<file path="src/rtl/ad7606x_pif_pkg.sv">
// Shared types and helpers for the AD7606x parallel-interface device model.
// Both the responder and its testbench scoreboard use num_words.
package ad7606x_pif_pkg;

    typedef enum logic [1:0] {
        IDLE  = 2'd0,
        CONV  = 2'd1,
        READY = 2'd2
    } state_t;

    localparam logic [15:0] STATUS_TAG = 16'h5A00;

    // 8-channel parts only read 8 words unless mode[1] doubles them; mode[0] adds the status word.
    function automatic logic [4:0] num_words(input int dev_config, input logic [1:0] mode);
        logic [4:0] n;
        n = ((dev_config < 2) && !mode[1]) ? 5'd8 : 5'd16;
        return n + {4'd0, mode[0]};
    endfunction

endpackage

</file>
<file path="src/rtl/ad7606x_edge_det.sv">
// One-flop edge detector for an active-low strobe; the history resets to the idle (high) level.
module ad7606x_edge_det (
    input  logic clk,
    input  logic rst,
    input  logic din,
    output logic fall,
    output logic rise
);

    logic prev;

    always_ff @(posedge clk) begin
        if (rst) prev <= 1'b1;
        else     prev <= din;
    end

    assign fall = prev & ~din;
    assign rise = ~prev & din;

endmodule

</file>
<file path="src/rtl/ad7606x_pif_responder.sv">
// Device end of the AD7606x parallel interface: BUSY after CNVST_N, one word per RD_N strobe,
// optional trailing status word, and host register writes captured on the WR_N rise.
module ad7606x_pif_responder
    import ad7606x_pif_pkg::*;
#(
    parameter int          DEV_CONFIG  = 3,
    parameter int          BUSY_CYCLES = 10,
    parameter logic [15:0] STATUS_WORD = STATUS_TAG
) (
    input  logic        sys_clk,
    input  logic        rst,
    input  logic [1:0]  adc_config_mode,
    input  logic        cnvst_n,
    input  logic        cs_n,
    input  logic        rd_n,
    input  logic        wr_n,
    input  logic [15:0] db_i,
    output logic        busy,
    output logic        first_data,
    output logic [15:0] db_o,
    output logic        db_t,
    output logic        reg_wr_valid,
    output logic [15:0] reg_wr_data,
    output logic        overrun
);

    localparam logic [15:0] BUSY_LOAD = 16'(BUSY_CYCLES - 1);

    state_t      state, state_next;
    logic [15:0] busy_cnt;
    logic [11:0] conv_cnt;
    logic [4:0]  ptr;
    logic [4:0]  num_w;
    logic [4:0]  num_ch;

    logic cnv_fall, cnv_rise_unused;
    logic rd_fall, rd_rise;
    logic wr_fall_unused, wr_rise;

    logic start_conv, conv_done, ovr_next;
    logic rd_take, rd_done, last_word;
    logic [15:0] word;

    ad7606x_edge_det u_cnv (.clk(sys_clk), .rst(rst), .din(cnvst_n), .fall(cnv_fall), .rise(cnv_rise_unused));
    ad7606x_edge_det u_rd  (.clk(sys_clk), .rst(rst), .din(rd_n),    .fall(rd_fall),  .rise(rd_rise));
    ad7606x_edge_det u_wr  (.clk(sys_clk), .rst(rst), .din(wr_n),    .fall(wr_fall_unused), .rise(wr_rise));

    assign rd_take   = rd_fall & ~cs_n;
    assign rd_done   = rd_rise & ~cs_n;
    assign last_word = (ptr + 5'd1) >= num_w;
    assign word      = (ptr < num_ch) ? {ptr[3:0], conv_cnt} : (STATUS_WORD | {11'd0, num_ch});

    always_comb begin
        state_next = state;
        start_conv = 1'b0;
        conv_done  = 1'b0;
        ovr_next   = 1'b0;
        case (state)
            IDLE: begin
                if (cnv_fall) begin
                    state_next = CONV;
                    start_conv = 1'b1;
                end
            end
            CONV: begin
                if (busy_cnt == 16'd0) begin
                    state_next = READY;
                    conv_done  = 1'b1;
                end
                if (cnv_fall) ovr_next = 1'b1;
            end
            READY: begin
                // A new conversion start abandons the readout and beats any read edge.
                if (cnv_fall) begin
                    ovr_next   = 1'b1;
                    start_conv = 1'b1;
                    state_next = CONV;
                end else if (rd_done && last_word) begin
                    state_next = IDLE;
                end
            end
            default: state_next = IDLE;
        endcase
    end

    always_ff @(posedge sys_clk) begin
        if (rst) state <= IDLE;
        else     state <= state_next;
    end

    always_ff @(posedge sys_clk) begin
        if (rst) begin
            busy         <= 1'b0;
            first_data   <= 1'b0;
            db_o         <= 16'd0;
            db_t         <= 1'b1;
            reg_wr_valid <= 1'b0;
            reg_wr_data  <= 16'd0;
            overrun      <= 1'b0;
            busy_cnt     <= 16'd0;
            conv_cnt     <= 12'd0;
            ptr          <= 5'd0;
            num_w        <= num_words(DEV_CONFIG, 2'd0);
            num_ch       <= num_words(DEV_CONFIG, 2'd0);
        end else begin
            overrun      <= ovr_next;
            reg_wr_valid <= 1'b0;

            if (start_conv) begin
                busy     <= 1'b1;
                busy_cnt <= BUSY_LOAD;
            end else if (state == CONV) begin
                if (conv_done) begin
                    busy     <= 1'b0;
                    conv_cnt <= conv_cnt + 12'd1;
                    ptr      <= 5'd0;
                    num_w    <= num_words(DEV_CONFIG, adc_config_mode);
                    num_ch   <= num_words(DEV_CONFIG, {adc_config_mode[1], 1'b0});
                end else begin
                    busy_cnt <= busy_cnt - 16'd1;
                end
            end

            if (state == READY) begin
                if (start_conv) begin
                    ptr        <= 5'd0;
                    db_t       <= 1'b1;
                    first_data <= 1'b0;
                end else if (rd_take) begin
                    db_o       <= word;
                    db_t       <= 1'b0;
                    first_data <= (ptr == 5'd0);
                end else if (rd_done) begin
                    db_t       <= 1'b1;
                    first_data <= 1'b0;
                    ptr        <= ptr + 5'd1;
                end
            end else begin
                // Reads outside READY see an empty bus and leave the pointer alone.
                if (rd_take) begin
                    db_o       <= 16'd0;
                    db_t       <= 1'b0;
                    first_data <= 1'b0;
                end else if (rd_done) begin
                    db_t       <= 1'b1;
                    first_data <= 1'b0;
                end
            end

            if (cs_n) begin
                db_t       <= 1'b1;
                first_data <= 1'b0;
            end

            if (wr_rise && !cs_n && db_t) begin
                reg_wr_data  <= db_i;
                reg_wr_valid <= 1'b1;
            end
        end
    end

endmodule

</file>
<file path="config.mk">
export PLATFORM = asap7
export DESIGN_NAME = ad7606x_pif_responder
export DESIGN_NICKNAME = d
export VERILOG_FILES = /design/src/rtl/ad7606x_pif_pkg.sv /design/src/rtl/ad7606x_edge_det.sv /design/src/rtl/ad7606x_pif_responder.sv
export SDC_FILE = /design/constraint.sdc
export NUM_CORES = 1
export LEC_CHECK = 0
export ABC_AREA = 1
export BUFFER_PORTS_ARGS = -buffer_cell BUFx2_ASAP7_75t_R
export CAP_MARGIN = 40
export CORE_MARGIN = 1
export CORE_UTILIZATION = 55
export CORNER = WC
export CTS_CLUSTER_SIZE = 30
export DETAILED_ROUTE_END_ITERATION = 8
export GPL_TIMING_DRIVEN = 0
export HOLD_SLACK_MARGIN = 8.0
export PLACE_DENSITY = 0.82
export SETUP_SLACK_MARGIN = 5.0
export SLEW_MARGIN = 20
export SYNTH_ARGS = -nofsm -noshare
export SYNTH_HDL_FRONTEND = slang
export SYNTH_SLANG_ARGS = --single-unit
</file>
<file path="constraint.sdc">
# times in ps, capacitances in fF
create_clock -name sys_clk -period 440 [get_ports sys_clk]
set_clock_uncertainty 5 [all_clocks]
set_input_delay 22 -clock sys_clk [delete_from_list [all_inputs] [get_ports sys_clk]]
set_output_delay 22 -clock sys_clk [all_outputs]
set_load 10 [all_outputs]
</file>
==> results of run 1 <==
[registers in the layout (all words and copies together), names as in the netlist]
| signal | count |
|---|---|
| overrun | 1 |
| u_rd.prev | 1 |
| u_wr.prev | 1 |
| reg_wr_valid | 1 |
| db_t | 1 |
| state | 2 |
| first_data | 1 |
| u_cnv.prev | 1 |
| busy_cnt | 16 |
| num_w | 1 |
| conv_cnt | 12 |
| reg_wr_data | 16 |
| busy | 1 |
| db_o | 16 |
| ptr | 5 |
[metrics by stage]
step	cells	cell area (sq um)
finish	639	65.9
global route	639	65.9
global placement	588	61.7
floorplan	457	55.3
CTS	628	65.1
detailed placement	588	61.7
[power by group through the flow]
stage,clock [uW],combinational [uW],sequential [uW]
floorplan,0,82.4,185
CTS,92.9,102,177
global placement,0,95.0,185
global route,98.7,108,178
finish,92.2,103,177
detailed placement,0,96.0,185
[cell type report]
cell class,count,area (sq um),area share [%]
plain buffers,33,2.64,4.00
clock buffers,15,1.44,2.19
inverters,94,4.23,6.41
multi-input cells,254,26.4,40.0
flip-flops and latches,76,22.2,33.6
well taps,72,2.10,3.18
repair buffers,95,7.00,10.6
[cells in the final DEF (no fill, tap or decap)]
cell type / instances
AOI21x1: 23
NAND2x1: 49
NAND3x1: 2
NOR2x2: 5
NOR3x1: 4
OR3x1: 12
AND3x2: 1
OR2x2: 4
INVx2: 3
BUFx6f: 1
AND3x1: 26
AO21x1: 35
BUFx3: 3
DFFHQNx1: 76
BUFx10: 2
NAND2x2: 12
OA21x2: 11
AND2x2: 13
XOR2x2: 2
BUFx12f: 1
OAI21x1: 7
NOR3x2: 1
OA211x2: 17
INVx1: 89
INVx4: 1
NAND3x2: 2
BUFx2: 134
BUFx4f: 2
AND2x4: 1
AOI211x1: 2
INVx3: 1
NOR2x1: 20
AOI221x1: 1
AND5x1: 1
AND4x1: 3
[critical path, stage by stage, from the launching register on]
cell and delay [ps]:
DFFHQNx1 113, NAND2x2 31, NOR2x2 29, NAND2x2 39, NOR3x2 40, NAND2x2 34
NOR2x2 28, NAND2x1 30, INVx1 20, NOR2x1 18
[what timing repair did]
item,CTS,global route
endpoints found under the hold margin,16,7
hold buffers,18,7
pin swaps,1,0
setup buffers,7,4
gates resized for setup,0,1
endpoints found under the setup margin,12,2
[metal layers]
metal  vias up  wire length (microns)  track usage (%)
M7           -                      0                0
M6           0                      0                0
M5           0                     40             3.20
M4          42                     73             2.44
M3         161                    452             16.9
M2        2019                    363             18.4
M1        1629                      -                -
[final timing paths]
path,end,slack [ps],cells past startpoint
min reg2reg,first_data$_SDFF_PP0_,79,1
min,reg_wr_data[5]$_SDFFE_PP0P_,15,5
max reg2reg,conv_cnt[4]$_SDFFE_PP0P_,25,9
max,conv_cnt[4]$_SDFFE_PP0P_,25,9
[cells by family after synthesis]
kind of cell | Yosys count
DFF | 76
and+or+nand+nor | 156
buffers and inverters | 127
xor gates and xnor gates | 2
AOI/OAI and AO/OA | 96
==> out/qor.tcl, run 1 <==
set qor(status) {completed}
set qor(ctsHtreeMaxLevel) 3
set qor(crit_path_end_kind) {flip-flop}
set qor(global_route.overflow_total) 0
set qor(vias_cell) 6.03
set qor(path_class) {reg -> reg}
set qor(coreArea_sq_um) 97.1
set qor(first_pass_grt_wire_length_microns) 1640
set qor(antenna_cells) 0
set qor(yosys.area_share.xor_xnor_pct) 0.580
set qor(synth_adder_area_share_pct) 0
set qor(timing.hold.worst.start) {db_i[5]}
set qor(tightest_pin_transition_ps) 106
set qor(final.hold.worst_slack_ps) 15.4
set qor(total_power_per_unit_cell_area_nw_per_um2) 5650
set qor(main_combinational_cell_family_by_area_after_synthesis) {simple AND/OR/NAND/NOR gates}
set qor(final_min_period_over_clock_period_pct) 94.2
set qor(worst_setup_path_startpoint) {busy_cnt[3]$_SDFFE_PP0P_}
set qor(setup_repair_after_global_routing_missed_its_margin) {false}
set qor(drc) 0
set qor(power.sequential.fraction_pct) 47.6
set qor(peakVddDrop_mv) 2.74
set qor(ys.flop_type) {DFFHQNx1}
set qor(number_of_buffers_inserted_during_clock_tree_synthesis) 9
set qor(gp_congestion) 0.539
set qor(fillCellCount) 506
set qor(cellLeakagePower_uw) 0.849
set qor(internal-power_uw) 253
set qor(fmax_mhz) 2410
set qor(timing.final.ws_setup_ps) 25.4
set qor(port-buffer-count) 59
set qor(place.detailed.hpwl_microns) 700
set qor(synth_top_area_cell) {DFFHQNx1}
set qor(die_area_sq_um) 145
set qor(synth-seq-cells) 76
set qor(initialDrtViolationCount) 59
set qor(setup_viol) 0
set qor(maximum_number_of_pins_on_one_net_before_global_route_repair) 12
set qor(yosys-top-cells-area) {DFFHQNx1, NAND2x1, INVx1}
set qor(final_max_slew_viol_count) 0
set qor(power.share.clock_pct) 24.7
set qor(detailedRoute.firstPassIterationCount) 3
set qor(synth-async-reset-ratio_pct) 0
set qor(synth_top_area_share_pct) 40.0
set qor(post_synth_most_frequent_cells) {INVx1, DFFHQNx1, NAND2x1}
set qor(synthesis.instances) 457
set qor(worstPathRequired_ps) 508
set qor(hold_violations) 0
set qor(share_comb_of_total_power_pct) 27.6
set qor(chipHeight_microns) 12.0
set qor(yosys_warnings) 1
set qor(nNetsFinal) 587
set qor(globalRouteTotalUtil_pct) 8.39
set qor(max-clock-path-buffers) 2
set qor(finalCoreUtilization_pct) 67.9
set qor(clk_tree_root_cell) {BUFx2}
set qor(r2r-start) {busy_cnt[3]$_SDFFE_PP0P_}
set qor(worst_path_max_fanout) 6
set qor(finalWirelength_microns) 930
set qor(syn_nets) 481
set qor(routedWlPerCell_microns) 1.46
set qor(critical_path_launch_point_type) {flip-flop}
set qor(cp.arrival_ps) 483
set qor(synthSimpleGateAreaFrac_pct) 28.5
set qor(tritoncts) {built}
set qor(vias) 3851
set qor(total_power_after_layout_uw) 372
set qor(flow.area_growth_from_synthesis_pct) 19.2
set qor(power.share.switching_pct) 32.0
set qor(slew_headroom_pct) 66.9
set qor(final.setup.tns_ps) 0
set qor(dp_slack_ps) 0.156
set qor(worst_hold_path_type) {in -> reg}
set qor(yosysUniqueCellTypes) 32
set qor(first_global_vias) 3784
set qor(floorplan.initialDensity_pct) 57.0
set qor(cts.reportedPaths.clkPinSlew_ps) 56
set qor(fp.dieW_microns) 12.0
set qor(fraction_of_final_layout_cells_with_drive_strength_greater_than_1_pct) 38.3
set qor(detail-route-antenna-nets) 0
set qor(cts_sinks) 76
set qor(max_cap_violations) 0
set qor(fp-row-count) 36
set qor(synth_compound_area_share_pct) 18.5
set qor(mappedNetlistArea_sq_um) 55.3
set qor(worstSkewPairLatency_ps) 98
set qor(switching_power_uw) 119
set qor(timing.final.crit_period_ps) 415
set qor(post_synth.cell_area_avg_sq_um) 0.121
set qor(design.portCount) 61
set qor(post-synth-top-count-cell) {INVx1}
set qor(ys_seq_area_share_pct) 40.0
No activity file was read; power rests on OpenSTA's default activity.
==> run 2, diff against run 1 <==
Settings changed: CORE_UTILIZATION 55 to 52.
Clock period 440 ps to 330 ps, I/O delays scaled along.
==> run 2 against run 1 <==
  * The run now ends with setup timing unresolved
  * Critical path depth unchanged
  * Worst hold slack worse by 1.3 ps
  * Combinational power grew 69%
  * Non-clock buffer count grew 52
  * Clock power rose by 18%
  * Wire length up 26%
  * Sequential cell count unchanged
  * Setup slack got worse by 91 ps
  * Register-to-register slack worse by 91 ps
  * Design area rose by 11%
  * Clock-buffer cell count decreased by 3
  * Global-route usage up 0.98 points
  * Critical path type unchanged
  * Largest cell class unchanged
==> out/qor.tcl, run 2 (synthesis gave the netlist of run 1 again) <==
set qor(status) {finished, violations left}
set qor(failing_checks) {setup timing}
set qor(timing.final.ws_setup_ps) -65.7 ;# -91.1 ps
set qor(cp_common_cell) {NAND2x2}
set qor(timing.final.crit_period_ps) 396 ;# -18.9 ps
set qor(power.share.switching_pct) 34.0 ;# +2.1 points
set qor(fillCellCount) 447 ;# -12%
set qor(design.portCount) 61 ;# unchanged
set qor(peakVddDrop_mv) 3.77 ;# +38%
set qor(cp.arrival_ps) 464 ;# -19 ps
set qor(ff_latch_area_sq_um) 22.2 ;# unchanged
set qor(setup_repair_after_global_routing_missed_its_margin) {true}
set qor(gp_congestion) 0.551 ;# +2.1%
set qor(maximum_number_of_pins_on_one_net_before_global_route_repair) 13 ;# +1
set qor(worst_path_max_fanout) 6 ;# unchanged
set qor(worst_hold_path_type) {in -> reg}
set qor(final.hold.worst_slack_ps) 14.0 ;# -1.35 ps
set qor(critical_path_launch_point_type) {flip-flop}
set qor(final_max_slew_viol_count) 0 ;# unchanged
set qor(routedWlPerCell_microns) 1.68 ;# +16%
set qor(worst_path_dominant_cell_family) {simple AND/OR/NAND/NOR gates}
set qor(floorplan.initialDensity_pct) 54.0 ;# -3.0 points
set qor(cts.reportedPaths.clkPinSlew_ps) 56 ;# about the same
set qor(flow.area_growth_from_synthesis_pct) 32.7
set qor(slew_headroom_pct) 65.8 ;# -1.0 points
set qor(final_min_period_over_clock_period_pct) 120 ;# +26 points
set qor(tritoncts) {built}
set qor(m3WireLength_microns) 610 ;# +35%
set qor(clk_tree_root_cell) {BUFx2}
set qor(globalRouteTotalUtil_pct) 9.37 ;# +0.98 points
set qor(tightest_pin_transition_ps) 109 ;# +3.33 ps
set qor(setup_viol) 55 ;# +55
set qor(wirelength_m2_microns) 400 ;# +10%
set qor(crit_path_end_kind) {flip-flop}
set qor(power.share.clock_pct) 20.9 ;# -3.8 points
set qor(number_of_buffers_inserted_during_clock_tree_synthesis) 9 ;# unchanged
set qor(fraction_of_final_layout_cells_with_drive_strength_greater_than_1_pct) 47.3 ;# +9.0 points
set qor(max_cap_violations) 0 ;# unchanged
set qor(max-clock-path-buffers) 2 ;# unchanged
set qor(drc) 0 ;# unchanged
set qor(post_layout_nonfiller_instances) 694 ;# +8.6%
set qor(numPlacedInstances) 590 ;# +0.34%
set qor(ctsHtreeMaxLevel) 3 ;# unchanged
set qor(reg2reg_setup_slack_ps) -66 ;# -91 ps
set qor(hold_violations) 0 ;# unchanged
set qor(fmax_mhz) 2530 ;# +4.8%
set qor(fp-row-count) 37 ;# +2.8%
set qor(cellLeakagePower_uw) 1.03 ;# +22%
set qor(fp.dieW_microns) 12.3 ;# +2.4%
set qor(cells_traversed_along_the_worst_timing_path) {NAND2x2 -> NOR2x2 -> NAND2x2 -> OAI21x1 -> INVx4 -> BUFx12f -> NAND3x2 -> NAND2x1 -> AOI21x1}
set qor(global_route.overflow_total) 0 ;# unchanged
set qor(place.detailed.hpwl_microns) 685 ;# -2.1%
set qor(final_cell_mix) {BUFx2, INVx1, DFFHQNx1}
set qor(timing.critical_path.buf_inv) 2 ;# +1
set qor(port-buffer-count) 59 ;# unchanged
set qor(coreArea_sq_um) 102 ;# +5.6%
set qor(detailed_routed_wire_length_on_m4_microns) 116 ;# +59%
set qor(critical_path.max_stage_delay_ps) 107 ;# -6 ps
set qor(nNetsFinal) 639 ;# +8.9%
set qor(worstSkewPairLatency_ps) 100 ;# +2 ps
set qor(first_global_vias) 4188 ;# +11%
set qor(area_of_the_multi_input_gates_sq_um) 27.6 ;# +4.5%
set qor(chipHeight_microns) 12.3 ;# +2.4%
set qor(registers_with_the_highest_flip_flop_counts) {busy_cnt: 16 flops, db_o: 16 flops, reg_wr_data: 16 flops}
set qor(design_area_sq_um) 73.4 ;# +11%
set qor(first_pass_grt_wire_length_microns) 1870 ;# +14%
set qor(initialDrtViolationCount) 75 ;# +27%
set qor(detailed_place.area_sq_um) 62.5 ;# +1.2%
set qor(finalWirelength_microns) 1170 ;# +26%
set qor(antenna_cells) 0 ;# unchanged
set qor(cts_sinks) 76 ;# unchanged
set qor(path_class) {reg -> reg}
set qor(detail-route-antenna-nets) 0 ;# unchanged
set qor(power.sequential.fraction_pct) 45.6 ;# -2.0 points
set qor(internal-power_uw) 341 ;# +35%
set qor(share_comb_of_total_power_pct) 33.5 ;# +5.9 points
set qor(layout_commonest_cell) {BUFx2}
set qor(crit_slowest_cell) {DFFHQNx1}
set qor(dp_slack_ps) -108 ;# -108 ps
set qor(detailedRoute.firstPassIterationCount) 4 ;# +1
set qor(vias_cell) 6.19 ;# +2.8%
set qor(total_power_per_unit_cell_area_nw_per_um2) 7070 ;# +25%
set qor(switching_power_uw) 177 ;# +48%
set qor(die_area_sq_um) 152 ;# +4.8%
set qor(vias) 4298 ;# +12%
set qor(worstPathRequired_ps) 398 ;# -110 ps
## run 2: cell count changes in the layout (fill, tap and decap cells not counted), sizes merged
cell	delta
INV	+4
BUF	+49
## run 2: worst reg2reg max path: cells and delay by family (launching register included)
family	cells	stage delay [ps]
compound gates	2	64
buf+inv	2	75
flops	1	107
simple gates	5	119
## run 2: per-layer routing
| layer | share of wire, % | track usage (%) | up-vias |
|---|---|---|---|
| M2 | 34 | 19.4 | 2250 |
| M4 | 9.9 | 2.41 | 47 |
| M5 | 3.4 | 3.14 | 2 |
| M6 | 0 | 0 | 0 |
| M1 | - | - | 1734 |
| M3 | 52 | 20.5 | 265 |
| M7 | 0 | 0 | - |
## run 2: through the flow
| step | setup TNS (ps) | utilization [%] | power [uW] |
|---|---|---|---|
| after global routing | -3091 | 71.6 | 533 |
| after floorplan | -2741 | - | 358 |
| final | -2459 | 71.6 | 519 |
| after global placement | -3694 | 61.0 | 375 |
| after detailed placement | -3769 | 61.0 | 376 |
| after CTS | -2136 | 70.5 | 509 |
## run 2: cell type report
| class | instances | share of cell area [%] |
|---|---|---|
| clock inverter | 4 | 0.397 |
| buffer | 16 | 3.04 |
| clock buffer | 12 | 1.25 |
| multi-input combinational | 254 | 37.5 |
| inverter | 94 | 5.98 |
| tap | 74 | 2.94 |
| timing repair buffer | 164 | 18.7 |
| sequential | 76 | 30.2 |
## run 2: worst paths after layout
path,end,startpoint,depth (start not counted)
setup reg to reg,busy_cnt[14]$_SDFFE_PP0P_,busy_cnt[11]$_SDFFE_PP0P_,9
hold / removal,reg_wr_data[14]$_SDFFE_PP0P_,db_i[14],5
setup / recovery,busy_cnt[14]$_SDFFE_PP0P_,busy_cnt[11]$_SDFFE_PP0P_,9
hold reg to reg,first_data$_SDFF_PP0_,first_data$_SDFF_PP0_,1
## run 2: timing repair
item / 4_1_cts / 5_1_grt
hold buffers: 36 / 14
pin swaps: 25 / 22
setup endpoints to repair: 71 / 72
hold endpoints to repair: 32 / 14
gates resized for setup: 59 / 28
cloned: 5 / 1
setup buffers: 43 / 8
## run 2: power by group through the flow
stage / logic [uW] / registers, uW / clock network [uW]
final: 174 / 237 / 109
after global routing: 180 / 237 / 116
after CTS: 165 / 236 / 108
after detailed placement: 129 / 247 / 0
after global placement: 129 / 247 / 0
after floorplan: 112 / 246 / 0
==> run 3, diff against run 2 <==
Settings changed: ABC_AREA 1 to 0, CORE_UTILIZATION 52 to 53, PLACE_DENSITY 0.82 to 0.78.
==> run 3 against run 2 <==
  * The flow still finishes with violations (setup timing)
  * Worst hold slack worse by 1.3 ps
  * Combinational power up 6%
  * Area after synthesis increased by 10%
  * Global-route usage grew 0.90 points
  * Clock-buffer cell count unchanged
  * Critical path type unchanged
  * Largest power group unchanged
==> out/qor.tcl, run 3 <==
set qor(status) {finished, violations left}
set qor(failing_checks) {setup timing}
set qor(r2r-start) {busy_cnt[4]$_SDFFE_PP0P_}
set qor(vias) 4885 ;# +14%
set qor(synth_top_area_share_pct) 36.4 ;# -3.7 points
set qor(worst_path_max_fanout) 5 ;# -1
set qor(ctsHtreeMaxLevel) 3 ;# unchanged
set qor(antenna_cells) 0 ;# unchanged
set qor(port-buffer-count) 58 ;# -1.7%
set qor(worst_hold_path_type) {in -> reg}
set qor(timing.hold.worst.start) {db_i[9]}
set qor(post_synth.cell_area_avg_sq_um) 0.127 ;# +5.1%
set qor(max_cap_violations) 0 ;# unchanged
set qor(vias_cell) 6.92 ;# +12%
set qor(chipHeight_microns) 12.7 ;# +3.3%
set qor(synthSimpleGateAreaFrac_pct) 27.7 ;# -0.83 points
set qor(final.hold.worst_slack_ps) 12.7 ;# -1.30 ps
set qor(finalWirelength_microns) 1380 ;# +18%
set qor(timing.final.ws_setup_ps) -61.6 ;# +4.09 ps
set qor(fraction_of_final_layout_cells_with_drive_strength_greater_than_1_pct) 49.7 ;# +2.4 points
set qor(min_delay_endpoint) {reg_wr_data[9]$_SDFFE_PP0P_}
set qor(path_class) {reg -> reg}
set qor(main_combinational_cell_family_by_area_after_synthesis) {simple AND/OR/NAND/NOR gates}
set qor(routedWlPerCell_microns) 1.95 ;# +16%
set qor(tritoncts) {built}
set qor(detailedRoute.firstPassIterationCount) 4 ;# unchanged
set qor(first_global_vias) 4652 ;# +11%
set qor(flow.area_growth_from_synthesis_pct) 30.0
set qor(coreArea_sq_um) 113 ;# +9.8%
set qor(worstPathRequired_ps) 400 ;# +2 ps
set qor(nNetsFinal) 647 ;# +1.3%
set qor(fmax_mhz) 2550 ;# +1.0%
set qor(synth-seq-cells) 76 ;# unchanged
set qor(critical_path_launch_point_type) {flip-flop}
set qor(synth_adder_area_share_pct) 0 ;# unchanged
set qor(dp_slack_ps) -108 ;# +0.0970 ps
set qor(ff_to_ff_end) {state[1]$_SDFFE_PP0P_}
set qor(setup_viol) 50 ;# -9.1%
set qor(total_power_after_layout_uw) 575 ;# +11%
set qor(globalRouteTotalUtil_pct) 10.3 ;# +0.90 points
set qor(slew_headroom_pct) 66.4 ;# +0.57 points
set qor(yosys_warnings) 1 ;# unchanged
set qor(synth_compound_area_share_pct) 22.7 ;# +4.3 points
set qor(timing.final.crit_period_ps) 392 ;# -4.09 ps
set qor(floorplan.initialDensity_pct) 54.1 ;# +0.15 points
set qor(post_layout_nonfiller_instances) 706 ;# +1.7%
set qor(crit_path_end_kind) {flip-flop}
set qor(max-clock-path-buffers) 2 ;# unchanged
set qor(total_power_per_unit_cell_area_nw_per_um2) 7250 ;# +2.6%
set qor(design.portCount) 61 ;# unchanged
set qor(synth-async-reset-ratio_pct) 0 ;# unchanged
set qor(fp.dieW_microns) 12.7 ;# +3.3%
set qor(syn_nets) 503 ;# +4.6%
set qor(synth_top_area_cell) {DFFHQNx1}
set qor(mappedNetlistArea_sq_um) 61.0 ;# +10%
set qor(cts.reportedPaths.clkPinSlew_ps) 42 ;# -14 ps
set qor(reg2reg_setup_slack_ps) -62 ;# +4 ps
set qor(die_area_sq_um) 162 ;# +6.7%
set qor(tightest_pin_transition_ps) 108 ;# -1.83 ps
set qor(post-synth-top-count-cell) {DFFHQNx1}
set qor(worstSkewPairLatency_ps) 95 ;# -5 ps
set qor(ys.flop_type) {DFFHQNx1}
set qor(maximum_number_of_pins_on_one_net_before_global_route_repair) 15 ;# +2
set qor(place.detailed.hpwl_microns) 866 ;# +26%
set qor(final_cell_mix) {BUFx2, DFFHQNx1, INVx1}
set qor(yosys-top-cells-area) {DFFHQNx1, NAND2x1, BUFx2}
set qor(clk_tree_root_cell) {BUFx4}
set qor(final_max_slew_viol_count) 0 ;# unchanged
set qor(final_min_period_over_clock_period_pct) 119 ;# -1.2 points
set qor(numPlacedInstances) 615 ;# +4.2%
set qor(number_of_buffers_inserted_during_clock_tree_synthesis) 9 ;# unchanged
set qor(cellLeakagePower_uw) 1.08 ;# +4.9%
set qor(fillCellCount) 522 ;# +17%
set qor(fp-row-count) 39 ;# +5.4%
set qor(layout_commonest_cell) {BUFx2}
set qor(cp.arrival_ps) 462 ;# -2 ps
set qor(setup_repair_after_global_routing_missed_its_margin) {true}
set qor(r2r.worst_path.cells) 5 ;# -4
set qor(detail-route-antenna-nets) 0 ;# unchanged
set qor(yosysUniqueCellTypes) 35 ;# +9.4%
set qor(global_route.overflow_total) 0 ;# unchanged
set qor(hold_violations) 0 ;# unchanged
set qor(peakVddDrop_mv) 4.85 ;# +29%
set qor(post_synth_most_frequent_cells) {DFFHQNx1, INVx1, BUFx2}
set qor(yosys.area_share.xor_xnor_pct) 0.526 ;# -0.053 points
set qor(cts_sinks) 76 ;# unchanged
set qor(registers_with_the_highest_flip_flop_counts) {busy_cnt: 16 flops, db_o: 16 flops, reg_wr_data: 16 flops}
set qor(min_path_cells) 4 ;# -1
set qor(initialDrtViolationCount) 118 ;# +57%
set qor(synthesis.instances) 479 ;# +4.8%
set qor(gp_congestion) 0.565 ;# +2.6%
set qor(first_pass_grt_wire_length_microns) 2190 ;# +17%
set qor(ys_seq_area_share_pct) 36.4 ;# -3.7 points
set qor(drc) 0 ;# unchanged
set qor(finalCoreUtilization_pct) 70.4 ;# -1.3 points
run 3: cell types whose count changed after synthesis, sizes merged, moves of 8 or more:
cell	previous run	this run
NOR2	25	15
OR4	0	8
OA31	0	11
OA211	17	26
NAND2	61	43
AO21	35	15
AND3	27	15
OR5	0	11
AND5	1	13
BUF	33	57
OA21	11	19
OR3	12	20
INV	94	69
run 3: worst max-delay path by stage:
stage                                    from                         to  slack, ps  cells past startpoint
detailed placement  busy_cnt[10]$_SDFFE_PP0P_  conv_cnt[10]$_SDFFE_PP0P_       -108                      7
finish               busy_cnt[4]$_SDFFE_PP0P_      state[1]$_SDFFE_PP0P_        -62                      5
floorplan           busy_cnt[10]$_SDFFE_PP0P_  conv_cnt[10]$_SDFFE_PP0P_        -88                      7
CTS                  busy_cnt[0]$_SDFFE_PP0P_  busy_cnt[12]$_SDFFE_PP0P_        -63                      5
global placement    busy_cnt[10]$_SDFFE_PP0P_  conv_cnt[10]$_SDFFE_PP0P_       -106                      7
global route        busy_cnt[10]$_SDFFE_PP0P_          ptr[0]$_SDFF_PP0_        -70                      7
run 3: per-stage QoR:
step           cell area, sq um  TNS [ps]
6_report                   79.2     -2263
5_1_grt                    79.2     -2688
4_1_cts                    78.1     -2093
3_5_place_dp               68.2     -3667
3_3_place_gp               68.2     -3596
2_1_floorplan              61.7     -2285
run 3: layout make-up:
type / count / area, sq um / share of cell area (%)
buffer: 34 / 4.04 / 5.10
clock inverter: 4 / 0.656 / 0.828
sequential: 76 / 22.2 / 28.0
timing repair buffer: 155 / 12.3 / 15.5
clock buffer: 12 / 1.59 / 2.01
inverter: 69 / 3.11 / 3.92
tap: 78 / 2.27 / 2.87
multi-input combinational: 278 / 33.1 / 41.8
run 3: power by group:
group	switching [uW]	leakage, uW	internal (uW)
Combinational	103	0.850	79.6
Clock	84.5	0.0362	77.9
Sequential	4.65	0.198	223
run 3: per-layer routing:
metal / GRT usage, % / share of wire (%) / vias to the layer above / wire (microns)
M7: 0 / 0 / - / 0
M6: 0 / 0 / 0 / 0
M5: 3.08 / 3.1 / 0 / 43
M4: 2.95 / 10 / 47 / 140
M3: 21.0 / 51 / 318 / 703
M2: 23.0 / 35 / 2605 / 488
M1: - / - / 1915 / -
run 3: repair_timing:
| item | in CTS | in global routing |
|---|---|---|
| setup endpoints to repair | 67 | 62 |
| pin swaps | 26 | 11 |
| setup buffers | 39 | 10 |
| gates resized for setup | 42 | 19 |
| gates cloned | 5 | 0 |
| hold buffers | 41 | 4 |
| hold endpoints to repair | 34 | 4 |
run 3: critical path, cell delays in order (launching register included):
cell	delay [ps]
DFFHQNx1	90
AND4x2	71
AND4x2	76
BUFx6f	42
AO221x1	43
AND4x1	45
run 3: cell families (layout without fill, tap and decap cells):
logic type / Yosys count / in the layout
buf+inv: 126 / 274
compound gates: 108 / 109
simple gates: 167 / 167
flops: 76 / 76
xor+xnor: 2 / 2
